$ cat config.mk
export PLATFORM = ihp-sg13g2
export DESIGN_NAME = fetch_pc_ctrl
export DESIGN_NICKNAME = d
export VERILOG_FILES = /design/src/rtl/fetch_pc_ctrl_pkg.sv /design/src/rtl/fetch_lane_sel.sv /design/src/rtl/fetch_pc_ctrl.sv
export SDC_FILE = /design/constraint.sdc
export NUM_CORES = 1
export LEC_CHECK = 0
export BUFFER_PORTS_ARGS = -buffer_cell sg13g2_buf_4
export CORE_UTILIZATION = 46
export DETAILED_ROUTE_END_ITERATION = 8
export PLACE_DENSITY = 0.84
export RECOVER_POWER = 100
export SLEW_MARGIN = 20
export SYNTH_ARGS = -nofsm -noshare
export SYNTH_HDL_FRONTEND = slang
export SYNTH_SLANG_ARGS = --single-unit
export TNS_END_PERCENT = 20
$ cat constraint.sdc
create_clock -name clk -period 2.2 [get_ports clk]
set_input_delay 0.44 -clock clk [delete_from_list [all_inputs] [get_ports clk]]
set_output_delay 0.44 -clock clk [all_outputs]
set_load 0.01 [all_outputs]
$ cat src/rtl/fetch_pc_ctrl_pkg.sv
// Shared definitions for the fetch PC controller: BTB branch-type encodings
// and the RUN/MISS state of the fetch FSM.
package fetch_pc_ctrl_pkg;

  localparam logic [1:0] BT_RET  = 2'b00;
  localparam logic [1:0] BT_CALL = 2'b01;
  localparam logic [1:0] BT_JUMP = 2'b10;
  localparam logic [1:0] BT_COND = 2'b11;

  typedef enum logic {
    ST_RUN  = 1'b0,
    ST_MISS = 1'b1
  } fetch_state_e;

endpackage

$ cat src/rtl/fetch_lane_sel.sv
// Purely combinational lane selector: finds the lowest taken lane, builds the
// valid-lane mask and returns that lane's BTB target and branch type.
module fetch_lane_sel
  import fetch_pc_ctrl_pkg::*;
#(
  parameter int FETCH_WIDTH = 4,
  parameter int PC_W        = 32,
  parameter int TK_W        = (FETCH_WIDTH > 1) ? $clog2(FETCH_WIDTH) : 1
) (
  input  logic [FETCH_WIDTH-1:0]      btb_hit,
  input  logic [2*FETCH_WIDTH-1:0]    btb_type,
  input  logic [PC_W*FETCH_WIDTH-1:0] btb_target,
  input  logic [FETCH_WIDTH-1:0]      pred,
  output logic                        any_taken,
  output logic [TK_W-1:0]             tk,
  output logic [FETCH_WIDTH-1:0]      lane_mask,
  output logic [PC_W-1:0]             sel_target,
  output logic [1:0]                  sel_type
);

  logic [FETCH_WIDTH-1:0] taken;
  logic                   found;

  // NOTE: every signal gets a default before the loop so no latch is inferred.
  always_comb begin
    taken      = '0;
    lane_mask  = '0;
    found      = 1'b0;
    tk         = '0;
    sel_target = '0;
    sel_type   = '0;
    for (int k = 0; k < FETCH_WIDTH; k++) begin
      taken[k]     = btb_hit[k] & ((btb_type[2*k +: 2] != BT_COND) | pred[k]);
      // A lane is valid until a lower lane has already redirected the fetch.
      lane_mask[k] = ~found;
      if (taken[k] && !found) begin
        found      = 1'b1;
        tk         = TK_W'(k);
        sel_target = btb_target[PC_W*k +: PC_W];
        sel_type   = btb_type[2*k +: 2];
      end
    end
    any_taken = found;
  end

endmodule

$ cat src/rtl/fetch_pc_ctrl.sv
// Fetch PC controller with redirect priority, BTB-based prediction and an
// I-cache miss FSM. Define FETCH_RAS_EN to enable return-address-stack usage.
module fetch_pc_ctrl
  import fetch_pc_ctrl_pkg::*;
#(
  parameter int              FETCH_WIDTH = 4,
  parameter int              INST_BYTES  = 8,
  parameter int              PC_W        = 32,
  parameter logic [PC_W-1:0] RESET_PC    = '0
) (
  input  logic                        clk,
  input  logic                        reset,
  input  logic                        stall_i,
  input  logic                        recover_valid_i,
  input  logic [PC_W-1:0]             recover_pc_i,
  input  logic                        exc_valid_i,
  input  logic [PC_W-1:0]             exc_pc_i,
  input  logic                        redir_ex_i,
  input  logic [PC_W-1:0]             redir_ex_pc_i,
  input  logic                        redir_id_i,
  input  logic [PC_W-1:0]             redir_id_pc_i,
  input  logic [FETCH_WIDTH-1:0]      btb_hit_i,
  input  logic [2*FETCH_WIDTH-1:0]    btb_type_i,
  input  logic [PC_W*FETCH_WIDTH-1:0] btb_target_i,
  input  logic [FETCH_WIDTH-1:0]      pred_i,
  input  logic [PC_W-1:0]             ras_top_i,
  input  logic                        icache_miss_i,
  input  logic                        refill_done_i,
  output logic [PC_W-1:0]             pc_o,
  output logic                        valid_o,
  output logic [FETCH_WIDTH-1:0]      lane_mask_o,
  output logic                        ras_push_o,
  output logic [PC_W-1:0]             ras_push_addr_o,
  output logic                        ras_pop_o,
  output logic                        miss_o,
  output logic [PC_W-1:0]             miss_addr_o
);

  localparam int              TK_W   = (FETCH_WIDTH > 1) ? $clog2(FETCH_WIDTH) : 1;
  localparam logic [PC_W-1:0] STRIDE = PC_W'(FETCH_WIDTH * INST_BYTES);

  fetch_state_e    state, next_state;
  logic [PC_W-1:0] pc, next_pc;
  logic            any_taken;
  logic [TK_W-1:0] tk;
  logic [PC_W-1:0] sel_target, pred_target, pred_pc;
  logic [1:0]      sel_type;
  logic            fire;

  fetch_lane_sel #(
    .FETCH_WIDTH(FETCH_WIDTH),
    .PC_W       (PC_W),
    .TK_W       (TK_W)
  ) u_lane_sel (
    .btb_hit   (btb_hit_i),
    .btb_type  (btb_type_i),
    .btb_target(btb_target_i),
    .pred      (pred_i),
    .any_taken (any_taken),
    .tk        (tk),
    .lane_mask (lane_mask_o),
    .sel_target(sel_target),
    .sel_type  (sel_type)
  );

  assign valid_o = (state == ST_RUN) & ~icache_miss_i;
  assign fire    = valid_o & ~stall_i & any_taken;
  assign pred_pc = any_taken ? pred_target : pc + STRIDE;

`ifdef FETCH_RAS_EN
  assign pred_target = (sel_type == BT_RET) ? ras_top_i : sel_target;
  assign ras_push_o  = fire & (sel_type == BT_CALL);
  assign ras_pop_o   = fire & (sel_type == BT_RET);
`else
  logic unused_ras;
  assign unused_ras  = ^{ras_top_i, sel_type, fire};
  assign pred_target = sel_target;
  assign ras_push_o  = 1'b0;
  assign ras_pop_o   = 1'b0;
`endif

  assign ras_push_addr_o = pc + PC_W'((int'(tk) + 1) * INST_BYTES);
  assign pc_o            = pc;
  assign miss_o          = (state == ST_MISS);
  assign miss_addr_o     = pc;

  always_comb begin
    next_pc    = pc;
    next_state = state;
    if (recover_valid_i) begin
      next_pc    = recover_pc_i;
      next_state = ST_RUN;
    end else if (exc_valid_i) begin
      next_pc    = exc_pc_i;
      next_state = ST_RUN;
    end else if (redir_ex_i) begin
      next_pc    = redir_ex_pc_i;
      next_state = ST_RUN;
    end else if (redir_id_i && !stall_i) begin
      next_pc    = redir_id_pc_i;
      next_state = ST_RUN;
    end else if (state == ST_MISS) begin
      // The refill pulse is honoured even under stall; the PC holds either way.
      if (refill_done_i) next_state = ST_RUN;
    end else if (stall_i) begin
      next_pc = pc;
    end else if (icache_miss_i) begin
      next_state = ST_MISS;
    end else begin
      next_pc = pred_pc;
    end
  end

  // NOTE: sequential state uses non-blocking assignments and resets asynchronously.
  always_ff @(posedge clk or negedge reset) begin
    if (!reset) begin
      pc    <= RESET_PC;
      state <= ST_RUN;
    end else begin
      pc    <= next_pc;
      state <= next_state;
    end
  end

endmodule

==> Word-level counts from Yosys, hierarchy flattened <==
Cells that the tools add are included.
{ "op_classes": {"addsub": 3, "eq_ne": 7, "muxes": 27, "bitwise_logic": 14, "reduce_logical": 9} }
{ "op_table": {"columns": ["op", "count"], "rows": [
  ["32-bit two-way mux", 12],
  ["32-bit by 6-bit adder with 32-bit output", 1],
  ["32-bit by 6-bit adder with 32-bit output, second input constant", 1],
  ["1-bit two-way mux", 13],
  ["5-bit by 4-bit != test with 1-bit output, second input constant", 2],
  ["2-bit != test, second input constant", 4],
  ["1-bit bitwise AND", 5],
  ["5-bit by 1-bit != test with 1-bit output, second input constant", 1],
  ["1-bit NOT", 5],
  ["1-bit logical AND", 4],
  ["1-bit logical NOT", 4],
  ["2-bit two-way mux", 2],
  ["1-bit bitwise OR", 4],
  ["2-bit by 1-bit adder with 3-bit output, second input constant", 1],
  ["3-bit AND reduction", 1]
]} }
{ "totals": {"reg_bits": 33, "out_inout_bits": 104, "elab_cells": 62} }

==> Longest topological paths before layout <==
Gate-level depths: netlist of run 1.
{ "logic_depth": {"ltp_word": 21, "mapped_depth": 11, "mapped_depth_nobuf": 7} }

==> Modules after synthesis <==
Synthesis of run 1 repeated with hierarchy kept, for this count alone.
{ "unflattened": {"hier_cells": 892, "area_unflattened_um2": 10029.4} }
{ "by_module_without_submodules": {"columns": ["module", "instances", "cells_each", "area_per_inst_um2", "seq_area_each_um2"], "rows": [
  ["fetch_pc_ctrl", 1, 631, 7375.0, 1616.6],
  ["fetch_lane_sel", 1, 261, 2654.4, 0.0]
]} }

==> Least setup slack after synthesis of run 1 <==
Ideal clock, no wire load.
{ "synth_timing": {"path_type": "input -> output", "start": "in pred_i[2]", "end": "out ras_push_addr_o[30]", "t_arrival_ps": 1559, "required_time_ps": 1760, "setup_slack_ps": 201, "stages": 10, "n_path_buf": 4, "cell_sequence": "nand3b_1 buf_4 a221oi_1 buf_4 and2_1 buf_8 a221oi_1 buf_4 nor4_2 xor2_1"} }
{ "synth_via": {"elab_chain_cells": 9, "elab_cells_between_ends": 10, "classes_between": "add/sub: 2; mux: 3; bitwise: 2; reduce/logical: 3"} }
{ "synth_rtl": {"columns": ["element", "line_no", "text"], "rows": [
  ["from (decl)", "fetch_pc_ctrl.sv:25", "input logic [FETCH_WIDTH-1:0] pred_i,"],
  ["1-bit bitwise OR *", "fetch_lane_sel.sv:33", "taken[k] = btb_hit[k] & ((btb_type[2*k +: 2] != BT_COND) | pred[k]);"],
  ["1-bit bitwise AND *", "fetch_lane_sel.sv:33", null],
  ["1-bit logical AND *", "fetch_lane_sel.sv:36", "if (taken[k] && !found) begin"],
  ["1-bit two-way mux", "fetch_lane_sel.sv:36", null],
  ["1-bit logical NOT", "fetch_lane_sel.sv:36", null],
  ["1-bit logical AND", "fetch_lane_sel.sv:36", null],
  ["2-bit two-way mux *", "fetch_lane_sel.sv:36", null],
  ["2-bit by 1-bit adder with 3-bit output *", "fetch_pc_ctrl.sv:82", "assign ras_push_addr_o = pc + PC_W'((int'(tk) + 1) * INST_BYTES);"],
  ["32-bit by 6-bit adder with 32-bit output *", "fetch_pc_ctrl.sv:82", null],
  ["to (decl)", "fetch_pc_ctrl.sv:33", "output logic [PC_W-1:0] ras_push_addr_o,"]
]} }
Mark *: on every way between the ends. The rest lies on a longest branch, timed or not.

==> Worst setup path in the final report of run 1 <==
{ "layout_timing": {"start": "reg pc[18], in the netlist miss_addr_o[18]", "end": "out ras_push_addr_o[25]"} }
{ "layout_via": {"elab_chain_cells": 1} }
{ "layout_rtl": {"columns": ["element", "line_no", "text"], "rows": [
  ["from (decl)", "fetch_pc_ctrl.sv:43", "logic [PC_W-1:0] pc, next_pc;"],
  ["from (signal assigned)", "fetch_pc_ctrl.sv:120", "pc <= next_pc;"],
  ["32-bit by 6-bit adder with 32-bit output", "fetch_pc_ctrl.sv:82", null]
]} }
No other way between the ends.

==> results of run 1 <==
==> flip-flops by register name (all words and copies together), names as in the netlist <==
signal       cells
miss_addr_o     32
miss_o           1
==> critical path, cell delays in order (launching register included) <==
cell and delay (ps):
dfrbpq_1 260, and4_1 270, nand4_1 330, nor4_1 340
nand2b_1 160, xnor2_1 110, buf_4 120
==> routing by layer <==
metal,GRT usage [%],up-vias,wire length (um)
Metal5,0.1922,-,215
Metal3,28.13,491,19570
Metal2,41.33,3730,19470
Metal4,1.285,14,3322
Metal1,-,3738,-
==> logic make-up after synthesis <==
| family | share of synthesized area, % |
|---|---|
| multiplexers | 0.3852 |
| AO/OA/AOI/OAI | 28.74 |
| XOR/XNOR | 7.242 |
| AND/OR/NAND/NOR | 32.76 |
| flip-flops | 17.16 |
| buffers and inverters | 13.56 |
| other | 0.1541 |
==> cells in the mapped netlist <==
master,n
a21o_1,19
a21oi_1,48
a221oi_1,50
a22oi_1,50
and2_1,25
and3_1,11
and4_1,6
buf_1,95
buf_2,23
buf_4,8
buf_8,3
dfrbpq_1,33
inv_1,34
inv_2,1
mux2_1,2
nand2_1,61
nand2b_1,32
nand3_1,46
nand3b_1,8
nand4_1,14
nor2_1,50
nor2_2,12
nor2b_1,17
nor3_1,27
nor3_2,2
nor4_1,8
nor4_2,4
o21ai_1,84
or2_1,7
or3_1,4
or4_1,1
tiehi,1
tielo,1
xnor2_1,29
xor2_1,18
==> timing repair <==
| action | 4_1_cts | 5_1_grt |
|---|---|---|
| endpoints found under the hold margin | 0 | 0 |
| setup endpoints to repair | 16 | 21 |
| gates resized for setup | 0 | 11 |
| pin swaps | 1 | 10 |
| setup buffers | 1 | 3 |
==> area by class of cell <==
type	count	area [um2]
multi-input combinational	635	6514
timing repair buffer	510	6437
fill	1019	4908
sequential	33	1617
clock buffer	9	212.3
inverter	35	190.5
clock inverter	7	38.10
tie	3	21.77
==> report_power, final <==
part / switching, mW / internal (mW) / total, mW
clock: 0.211 / 0.310 / 0.521
combinational: 0.584 / 0.655 / 1.24
sequential: 0.0583 / 0.889 / 0.947
==> metrics by stage <==
stage	area (um2)	util (%)	setup TNS (ps)	power, mW	hold WS, ps
CTS	15080	75.65	0	2.723	364.8
finish	15030	75.38	-10.51	2.708	344.8
global placement	14820	74.35	-98.81	2.182	349.8
global route	15030	75.38	-552.6	2.820	356.5
floorplan	9429	-	0	1.491	341.0
detailed placement	14820	74.35	-454.9	2.202	355.6
==> worst min path at each step <==
| stage | end | from | slack, ps |
|---|---|---|---|
| after detailed placement | miss_addr_o[2] | miss_addr_o[2] | 360 |
| after floorplan | miss_addr_o[2] | miss_addr_o[2] | 340 |
| final | miss_addr_o[2] | miss_addr_o[2] | 340 |
| after global routing | miss_addr_o[2] | miss_addr_o[2] | 360 |
| after CTS | miss_addr_o[2] | miss_addr_o[2] | 360 |
| after global placement | miss_addr_o[2] | miss_addr_o[2] | 350 |
==> out/results.tsv, run 1 <==
stage	metric	value	unit
sta	setup_viol	1	
critical_path	rr_worst_depth	8	
clock_network	htreeDepth	3	
outcome	status	finished, violations left	
floorplan	core_area	0.01994	mm2
synthesis	yosys-top-cells-area	dfrbpq_1 (17%), o21ai_1 (8.1%), a221oi_1 (7.7%), buf_1 (7.3%), a22oi_1 (5.8%)	
synthesis	syn_avg_cell_area	11.30	um2
synthesis	netlist_area	0.009422	mm2
sta	hold_viol_final	0	
clock_network	numCtsBuffers	9	
critical_path	cp_data_arrival_time	1770	ps
floorplan	rows	37	
critical_path	regToRegSetupSlack	430	ps
clock_network	clk_pin_slew_worst_paths	30	ps
cells_and_area	final_cell_count_no_fill	1232	
floorplan	die_h	178.1	um
placement	routabilityCongestion	0.6056	
critical_path	setup.worst_path.class	reg -> out	
floorplan	start_util	47.26	%
detailed_routing	via_per_inst	6.472	
sta	drv_fanout	0	
critical_path	crit_start	miss_addr_o[18]	
global_route	grt_pass1_wl	60060	um
global_route	grt_antenna_before_repair	0	
floorplan	io_pins	417	
clock_network	cts-root-buf	buf_8	
sta	min_period	2211	ps
cells_and_area	nNetsFinal	1540	
sta	fmax	452.4	MHz
floorplan	dieArea	0.03173	mm2
worst_hold_path	hold_class	reg -> reg	
synthesis	yosys_warnings	1	
sta	finalMaxSlewViolations	0	
global_route	grt_pass1_vias	7645	
synthesis	ys_seq_area_share	17.16	%
worst_hold_path	holdPathStages	1	
critical_path	cp_data_required_time	1760	ps
critical_path	r2r-end	miss_addr_o[21]	
pwr	power.density	180.2	mW/mm2
sta	setup_slack	-10.51	ps
clock_network	max-clock-path-buffers	2	
sta	slew_headroom	78.86	%
detailed_routing	route.vias.total	7973	
sta	rsz0062_at_grt	true	
synthesis	synth_top_area_share	17.16	%
detailed_routing	routed_wl	42580	um
flow_run	cap_viol_max_count	0	
critical_path	crit_end	ras_push_addr_o[25]	
detailed_routing	drtPass1Iterations	4	
cells_and_area	area_growth	59.52	%
detailed_routing	drc	0	
sta	post-route-period-util	100.5	%
critical_path	reg2reg_from	miss_addr_o[7]	
floorplan	taps	0	
critical_path	start_kind	flip-flop	
synthesis	ys_types	35	
outcome	violations	negative setup slack	
detailed_routing	ant_nets	0	
placement	placed_cells	1212	
synthesis	netlist_instances	834	
cells_and_area	diodes	0	
synthesis	synth_seq_cells	33	
critical_path	cp-end-kind	primary output	
clock_network	cts_hold_buf	0	
placement	post-dp-hpwl	36790	um
pwr	p_leak	421.6	nW
detailed_routing	drt_iter0_drc	673	
clock_network	clock_sinks	33	
clock_network	cts_tree	built	
cells_and_area	layout_commonest_cell	buf_4	
global_route	grt_start_max_net_pins	9	
sta	tightest_slew	530.2	ps
clock_network	clk_latency	170	ps
placement	place_ws	-93.55	ps
global_route	grt_overflow_total	0	
sta	final.setup_skew	5.228	ps
placement	io_buffers	381	
critical_path	critPathMaxFanout	6	
floorplan	die_x	178.1	um
detailed_routing	wl_per_cell	34.56	um
global_route	track_usage	17.38	%
cells_and_area	drive_gt1_share	28.17	%
pwr	ir_drop	4.243	mV
cells_and_area	final_cell_mix	buf_4 (308), buf_1 (142), o21ai_1 (84)	
synthesis	netlist.top_cell.by_area	dfrbpq_1	
Note: power is estimated with default switching activity, not from simulation.
==> inputs of run 2 (changes only) <==
--- a/config.mk
+++ b/config.mk
@@ -6,9 +6,8 @@
 export NUM_CORES = 1
 export LEC_CHECK = 0
 export BUFFER_PORTS_ARGS = -buffer_cell sg13g2_buf_4
-export CORE_UTILIZATION = 46
+export CORE_UTILIZATION = 25
 export DETAILED_ROUTE_END_ITERATION = 8
-export PLACE_DENSITY = 0.84
 export RECOVER_POWER = 100
 export SLEW_MARGIN = 20
 export SYNTH_ARGS = -nofsm -noshare
==> run 2 against run 1 <==
The flow still finishes with violations (negative setup slack). Count of clock-buffer cells in the layout unchanged. First-iteration DRC count is 8.0% lower. Global-route usage fell by 5.5 points. Sequential power fell by 1%. Critical path type is now in -> out.
==> out/results.tsv, run 2 (synthesis results as in run 1) <==
stage	metric	value	unit	change
sta	min_period	2212	ps	+1.295 ps
critical_path	start_kind	primary input		
global_route	grt_pass1_wl	67070	um	+12%
pwr	pwr-share-seq	33.8	%	-1.2 points
clock_network	clock_sinks	33		unchanged
critical_path	cp_data_arrival_time	1770	ps	about the same
flow_run	cap_viol_max_count	0		unchanged
detailed_routing	route.vias.total	7790		-2.3%
cells_and_area	ff_latch_area	0.001617	mm2	unchanged
pwr	p_sw	0.8916	mW	+4.5%
sta	setup-tns-final	-16.05	ps	-5.544 ps
detailed_routing	wl_metal3	21920	um	+12%
critical_path	critPathBufInv	4		+3
floorplan	die_x	229.1	um	+29%
sta	finalMaxSlewViolations	0		unchanged
global_route	grt_antenna_before_repair	0		unchanged
floorplan	die_h	229.1	um	+29%
cells_and_area	nNetsFinal	1547		+0.45%
sta	hold_viol_final	0		unchanged
floorplan	dieArea	0.05250	mm2	+65%
outcome	status	finished, violations left		
global_route	grt_overflow_total	0		unchanged
global_route	track_usage	11.85	%	-5.5 points
critical_path	critPathMaxFanout	8		+2
global_route	grt_pass1_vias	7981		+4.4%
global_route	grt_start_max_net_pins	9		unchanged
pwr	pwr-share-comb	46.8	%	+1.0 points
clock_network	clk_pin_slew_worst_paths	30	ps	about the same
floorplan	rows	50		+35%
sta	slew_headroom	83.06	%	+4.2 points
detailed_routing	route.metal4.wl	2461	um	-26%
clock_network	clk_latency	180	ps	about the same
cells_and_area	final_area	0.01518	mm2	+0.98%
sta	tightest_slew	424.6	ps	-105.5 ps
sta	drv_fanout	0		unchanged
pwr	clkPwrFrac	19.4	%	+0.2 points
cells_and_area	final_cell_mix	buf_4 (316), buf_1 (138), o21ai_1 (84)		
floorplan	start_util	25.77	%	-21 points
critical_path	setup.worst_path.class	in -> out		
critical_path	crit_family	compound AO/OA/AOI/OAI gates		
sta	setup_slack	-11.80	ps	-1.295 ps
clock_network	htreeDepth	3		unchanged
cells_and_area	largest_register_ffs	32		unchanged
outcome	violations	negative setup slack		
critical_path	slowest_stage	a221oi_1		
placement	io_buffers	381		unchanged
pwr	p_leak	1433	nW	+240%
critical_path	cp_slowest_stage_delay	250	ps	-90 ps
clock_network	max-clock-path-buffers	2		unchanged
placement	placed_area	0.01491	mm2	+0.56%
critical_path	cp-end-kind	primary output		
floorplan	io_pins	417		unchanged
cells_and_area	drive_gt1_share	29.22	%	+1.1 points
clock_network	cts_tree	built		
pwr	internal-power	1.874	mW	+1.1%
cells_and_area	fillers	2420		+140%
floorplan	core_area	0.03656	mm2	+83%
detailed_routing	drc	0		unchanged
detailed_routing	wl_metal2	23730	um	+22%
floorplan	taps	0		unchanged
pwr	switching_share	32.22	%	+0.72 points
detailed_routing	via_per_inst	6.287		-2.8%
placement	post-dp-hpwl	42300	um	+15%
clock_network	cts_hold_buf	0		unchanged
detailed_routing	wl_per_cell	38.88	um	+12%
sta	rsz0062_at_grt	true		
cells_and_area	area_growth	61.08	%	
cells_and_area	layout_commonest_cell	buf_4		
detailed_routing	routed_wl	48170	um	+13%
critical_path	cp_cell_sequence	buf_4, nand3b_1, a221oi_1, a21o_1, a221oi_1, buf_8, buf_8, nor3_1, xnor2_1, buf_4		
sta	final.setup_skew	10.04	ps	+4.811 ps
detailed_routing	drtPass1Iterations	5		+1
critical_path	cp_data_required_time	1760	ps	about the same
detailed_routing	ant_nets	0		unchanged
sta	post-route-period-util	100.5	%	about the same
placement	routabilityCongestion	0.6014		-0.69%
pwr	power.density	182.3	mW/mm2	+1.2%
cells_and_area	multi_input_area	0.006523	mm2	+0.14%
detailed_routing	drt_iter0_drc	619		-8.0%
pwr	ir_drop	6.285	mV	+48%
clock_network	numCtsBuffers	9		unchanged
worst_hold_path	hold_class	reg -> reg		
cells_and_area	diodes	0		unchanged
sta	setup_viol	3		+2
sta	fmax	452.1	MHz	about the same
clock_network	cts-root-buf	buf_8		
## run 2: final timing paths
path / end / cells after the start / from / slack [ps]
max in group asynchronous: miss_addr_o[7] / 3 / reset / 1110
max reg2reg: miss_addr_o[21] / 8 / miss_addr_o[7] / 510
min reg2reg: miss_addr_o[2] / 1 / miss_addr_o[2] / 340
max: ras_push_addr_o[24] / 10 / pred_i[1] / -10
min: miss_addr_o[2] / 1 / miss_addr_o[2] / 340
min in group asynchronous: miss_addr_o[21] / 1 / reset / 640
## run 2: worst register-to-register path, stage delays in order (launching register included)
cell and delay (ps):
dfrbpq_1 180, buf_1 180, nand3_1 310, nor3_1 260
buf_1 150, nand4_1 140, xnor2_1 120, a221oi_1 170
o21ai_1 90
## run 2: area by class of cell
cell class                 count  area share, %
sequential                    33          10.65
timing repair buffer         517          43.31
inverter                      35          1.267
clock inverter                 7         0.2510
tie                            3         0.1435
clock buffer                   9          1.399
multi-input combinational    635          42.98
## run 2: routing by layer
layer / share of wire, % / global-route usage [%]
Metal3: 46 / 19.16
Metal5: 0.12 / 0
Metal4: 5.1 / 0.1664
Metal2: 49 / 29.03
## run 2: repair_timing
action / in CTS / in global routing
pin swaps: 8 / 9
setup buffers: 5 / 1
resized for setup: 2 / 6
endpoints found under the setup margin: 17 / 26
## run 2: per-stage QoR
step / utilization (%) / power [mW] / setup WS (ps) / instances / hold WS, ps
detailed placement: 40.77 / 2.261 / -62.08 / 1217 / 356.5
global placement: 40.77 / 2.250 / -56.49 / 1217 / 354.5
floorplan: - / 1.491 / 201.4 / 835 / 341.0
global route: 41.51 / 2.900 / -125.9 / 1239 / 368.3
CTS: 41.65 / 2.804 / -0.5088 / 1238 / 365.4
finish: 41.51 / 2.767 / -11.80 / 1239 / 342.4
## run 2: power groups by stage
stage	registers, mW	logic (mW)	clock network [mW]
final	0.935	1.29	0.538
after floorplan	0.945	0.546	0
after global routing	0.941	1.40	0.563
after CTS	0.938	1.33	0.535
after global placement	0.943	1.31	0
after detailed placement	0.944	1.32	0
==> inputs of run 3 (changes only) <==
--- a/config.mk
+++ b/config.mk
@@ -9,6 +9,7 @@
 export CORE_UTILIZATION = 25
 export DETAILED_ROUTE_END_ITERATION = 8
 export RECOVER_POWER = 100
+export REMOVE_ABC_BUFFERS = 1
 export SLEW_MARGIN = 20
 export SYNTH_ARGS = -nofsm -noshare
 export SYNTH_HDL_FRONTEND = slang
==> run 3 against run 2 <==
The flow still finishes with violations (negative setup slack). Sequential power grew 2%. Non-clock buffer count shrank 2. Wire length grew 0.68%. Global-route usage is essentially flat. Sequential cell count is the same. Maximum frequency shrank 3.0%. Register-to-register slack lost 120 ps. Core utilization grew 0.089 points. Cell area grew 0.21%. Sequential share of layout area is essentially flat. Via count shrank 0.45%. Worst setup slack lost 69 ps. Critical path type unchanged. Largest cell class unchanged.
==> out/results.tsv, run 3 (synthesis results as in run 1) <==
stage	metric	value	unit	change
sta	slew_headroom	76.52	%	-6.5 points
floorplan	die_h	229.1	um	unchanged
sta	fmax	438.4	MHz	-3.0%
sta	drv_fanout	0		unchanged
clock_network	cts_tree	built		
clock_network	clk_pin_slew_worst_paths	30	ps	about the same
floorplan	die_x	229.1	um	unchanged
clock_network	clock_sinks	33		unchanged
placement	post-dp-hpwl	41830	um	-1.1%
sta	finalMaxSlewViolations	0		unchanged
floorplan	taps	0		unchanged
sta	final.setup_skew	3.798	ps	-6.241 ps
global_route	grt_pass1_wl	66950	um	-0.18%
global_route	grt_antenna_before_repair	0		unchanged
sta	min_period	2281	ps	+69.28 ps
detailed_routing	via_per_inst	6.269		-0.29%
outcome	status	finished, violations left		
critical_path	critPathMaxFanout	4		-4
detailed_routing	drc	0		unchanged
detailed_routing	route.vias.total	7755		-0.45%
cells_and_area	nNetsFinal	1545		-0.13%
critical_path	setup.worst_path.class	in -> out		
pwr	power.density	181.7	mW/mm2	-0.34%
floorplan	io_pins	417		unchanged
clock_network	numCtsBuffers	9		unchanged
sta	tightest_slew	588.8	ps	+164.2 ps
floorplan	core_area	0.03656	mm2	unchanged
clock_network	cts-root-buf	buf_8		
cells_and_area	diodes	0		unchanged
floorplan	start_util	25.77	%	unchanged
cells_and_area	largest_register_ffs	32		unchanged
sta	setup_slack	-81.08	ps	-69.28 ps
sta	post-route-period-util	103.7	%	+3.1 points
sta	setup_viol	19		+16
critical_path	cp_data_arrival_time	1840	ps	+70 ps
placement	routabilityCongestion	0.6169		+2.6%
cells_and_area	layout_commonest_cell	buf_4		
global_route	grt_overflow_total	0		unchanged
outcome	violations	negative setup slack		
detailed_routing	ant_nets	0		unchanged
detailed_routing	routed_wl	48500	um	+0.68%
flow_run	cap_viol_max_count	0		unchanged
critical_path	start_kind	primary input		
global_route	track_usage	11.90	%	+0.042 points
critical_path	cp-end-kind	primary output		
placement	placed_area	0.01483	mm2	-0.55%
critical_path	cp_data_required_time	1760	ps	about the same
detailed_routing	drt_iter0_drc	588		-5.0%
detailed_routing	drtPass1Iterations	5		unchanged
pwr	p_leak	1437	nW	+0.29%
clock_network	htreeDepth	3		unchanged
sta	setup-tns-final	-756.2	ps	-740.1 ps
cells_and_area	area_growth	61.43	%	
detailed_routing	wl_per_cell	39.21	um	+0.84%
sta	hold_viol_final	0		unchanged
global_route	grt_pass1_vias	7931		-0.63%
floorplan	rows	50		unchanged
floorplan	dieArea	0.05250	mm2	unchanged
clock_network	clk_latency	180	ps	about the same
pwr	ir_drop	3.208	mV	-49%
clock_network	max-clock-path-buffers	2		unchanged
global_route	grt_start_max_net_pins	9		unchanged
cells_and_area	drive_gt1_share	32.01	%	+2.8 points
worst_hold_path	hold_class	reg -> reg		
placement	io_buffers	381		unchanged
pwr	total_power	2.764	mW	-0.13%
cells_and_area	final_cell_mix	buf_4 (344), buf_1 (124), o21ai_1 (84)		
sta	rsz0062_at_grt	true		
cells_and_area	final_area	0.01521	mm2	+0.21%
[run 3: cell count changes in the layout (fill, tap and decap cells not counted), moves of 3 or more]
cell           delta
buf_1            -14
buf_16            -3
buf_4            +28
buf_8             +4
dlygate4sd2_1    -18
[run 3: path summary, 6_finish.rpt]
| path | start | endpoint | slack (ps) | cells past startpoint |
|---|---|---|---|---|
| min in group asynchronous | reset | miss_addr_o[1] | 720 | 1 |
| min | miss_addr_o[2] | miss_addr_o[2] | 340 | 1 |
| max reg2reg | miss_addr_o[16] | miss_addr_o[27] | 390 | 8 |
| min reg2reg | miss_addr_o[2] | miss_addr_o[2] | 340 | 1 |
| max | btb_type_i[4] | ras_push_addr_o[10] | -80 | 14 |
| max in group asynchronous | reset | miss_addr_o[14] | 1180 | 2 |
[run 3: layer usage]
metal	part of all wire [%]	wire length [um]	vias up	track usage, %
Metal3	47	23010	306	20.36
Metal1	-	-	3754	-
Metal5	0.13	63	-	0
Metal2	47	22820	3687	27.30
Metal4	5.4	2604	8	0.5741
[run 3: where the power goes]
group / internal [mW] / switching [mW]
clock network: 0.310 / 0.218
logic: 0.683 / 0.601
registers: 0.889 / 0.0609
[run 3: cell type report]
| cell class | count | area [um2] |
|---|---|---|
| Clock inverter | 7 | 38.10 |
| Clock buffer | 9 | 212.3 |
| Timing Repair Buffer | 515 | 6584 |
| Inverter | 35 | 192.3 |
| Multi-Input combinational cell | 635 | 6545 |
| Fill cell | 2403 | 21350 |
| Tie cell | 3 | 21.77 |
| Sequential cell | 33 | 1617 |
[run 3: what timing repair did]
action / 4_1_cts / 5_1_grt
hold buffers: 0 / 0
setup buffers: 4 / 9
setup endpoints to repair: 27 / 27
resized for setup: 4 / 10
pin swaps: 9 / 9
[run 3: critical path, stage by stage]
cell	delay, ps
buf_4	70
nand3b_1	80
buf_4	100
a221oi_1	150
buf_2	130
and2_1	110
a221oi_1	50
buf_2	120
buf_1	80
buf_2	90
buf_1	80
nand2b_1	100
xnor2_1	100
buf_4	130
[run 3: metrics by stage]
stage                     util (%)  setup WS, ps  hold WS (ps)  cells
final                        41.60        -81.08         343.0   1237
after CTS                    41.40        -76.85         368.9   1228
after detailed placement     40.55        -188.3         361.0   1208
after floorplan                  -         -1197         345.3    706
after global routing         41.60        -165.2         377.2   1237
after global placement       40.55        -208.9         356.7   1208
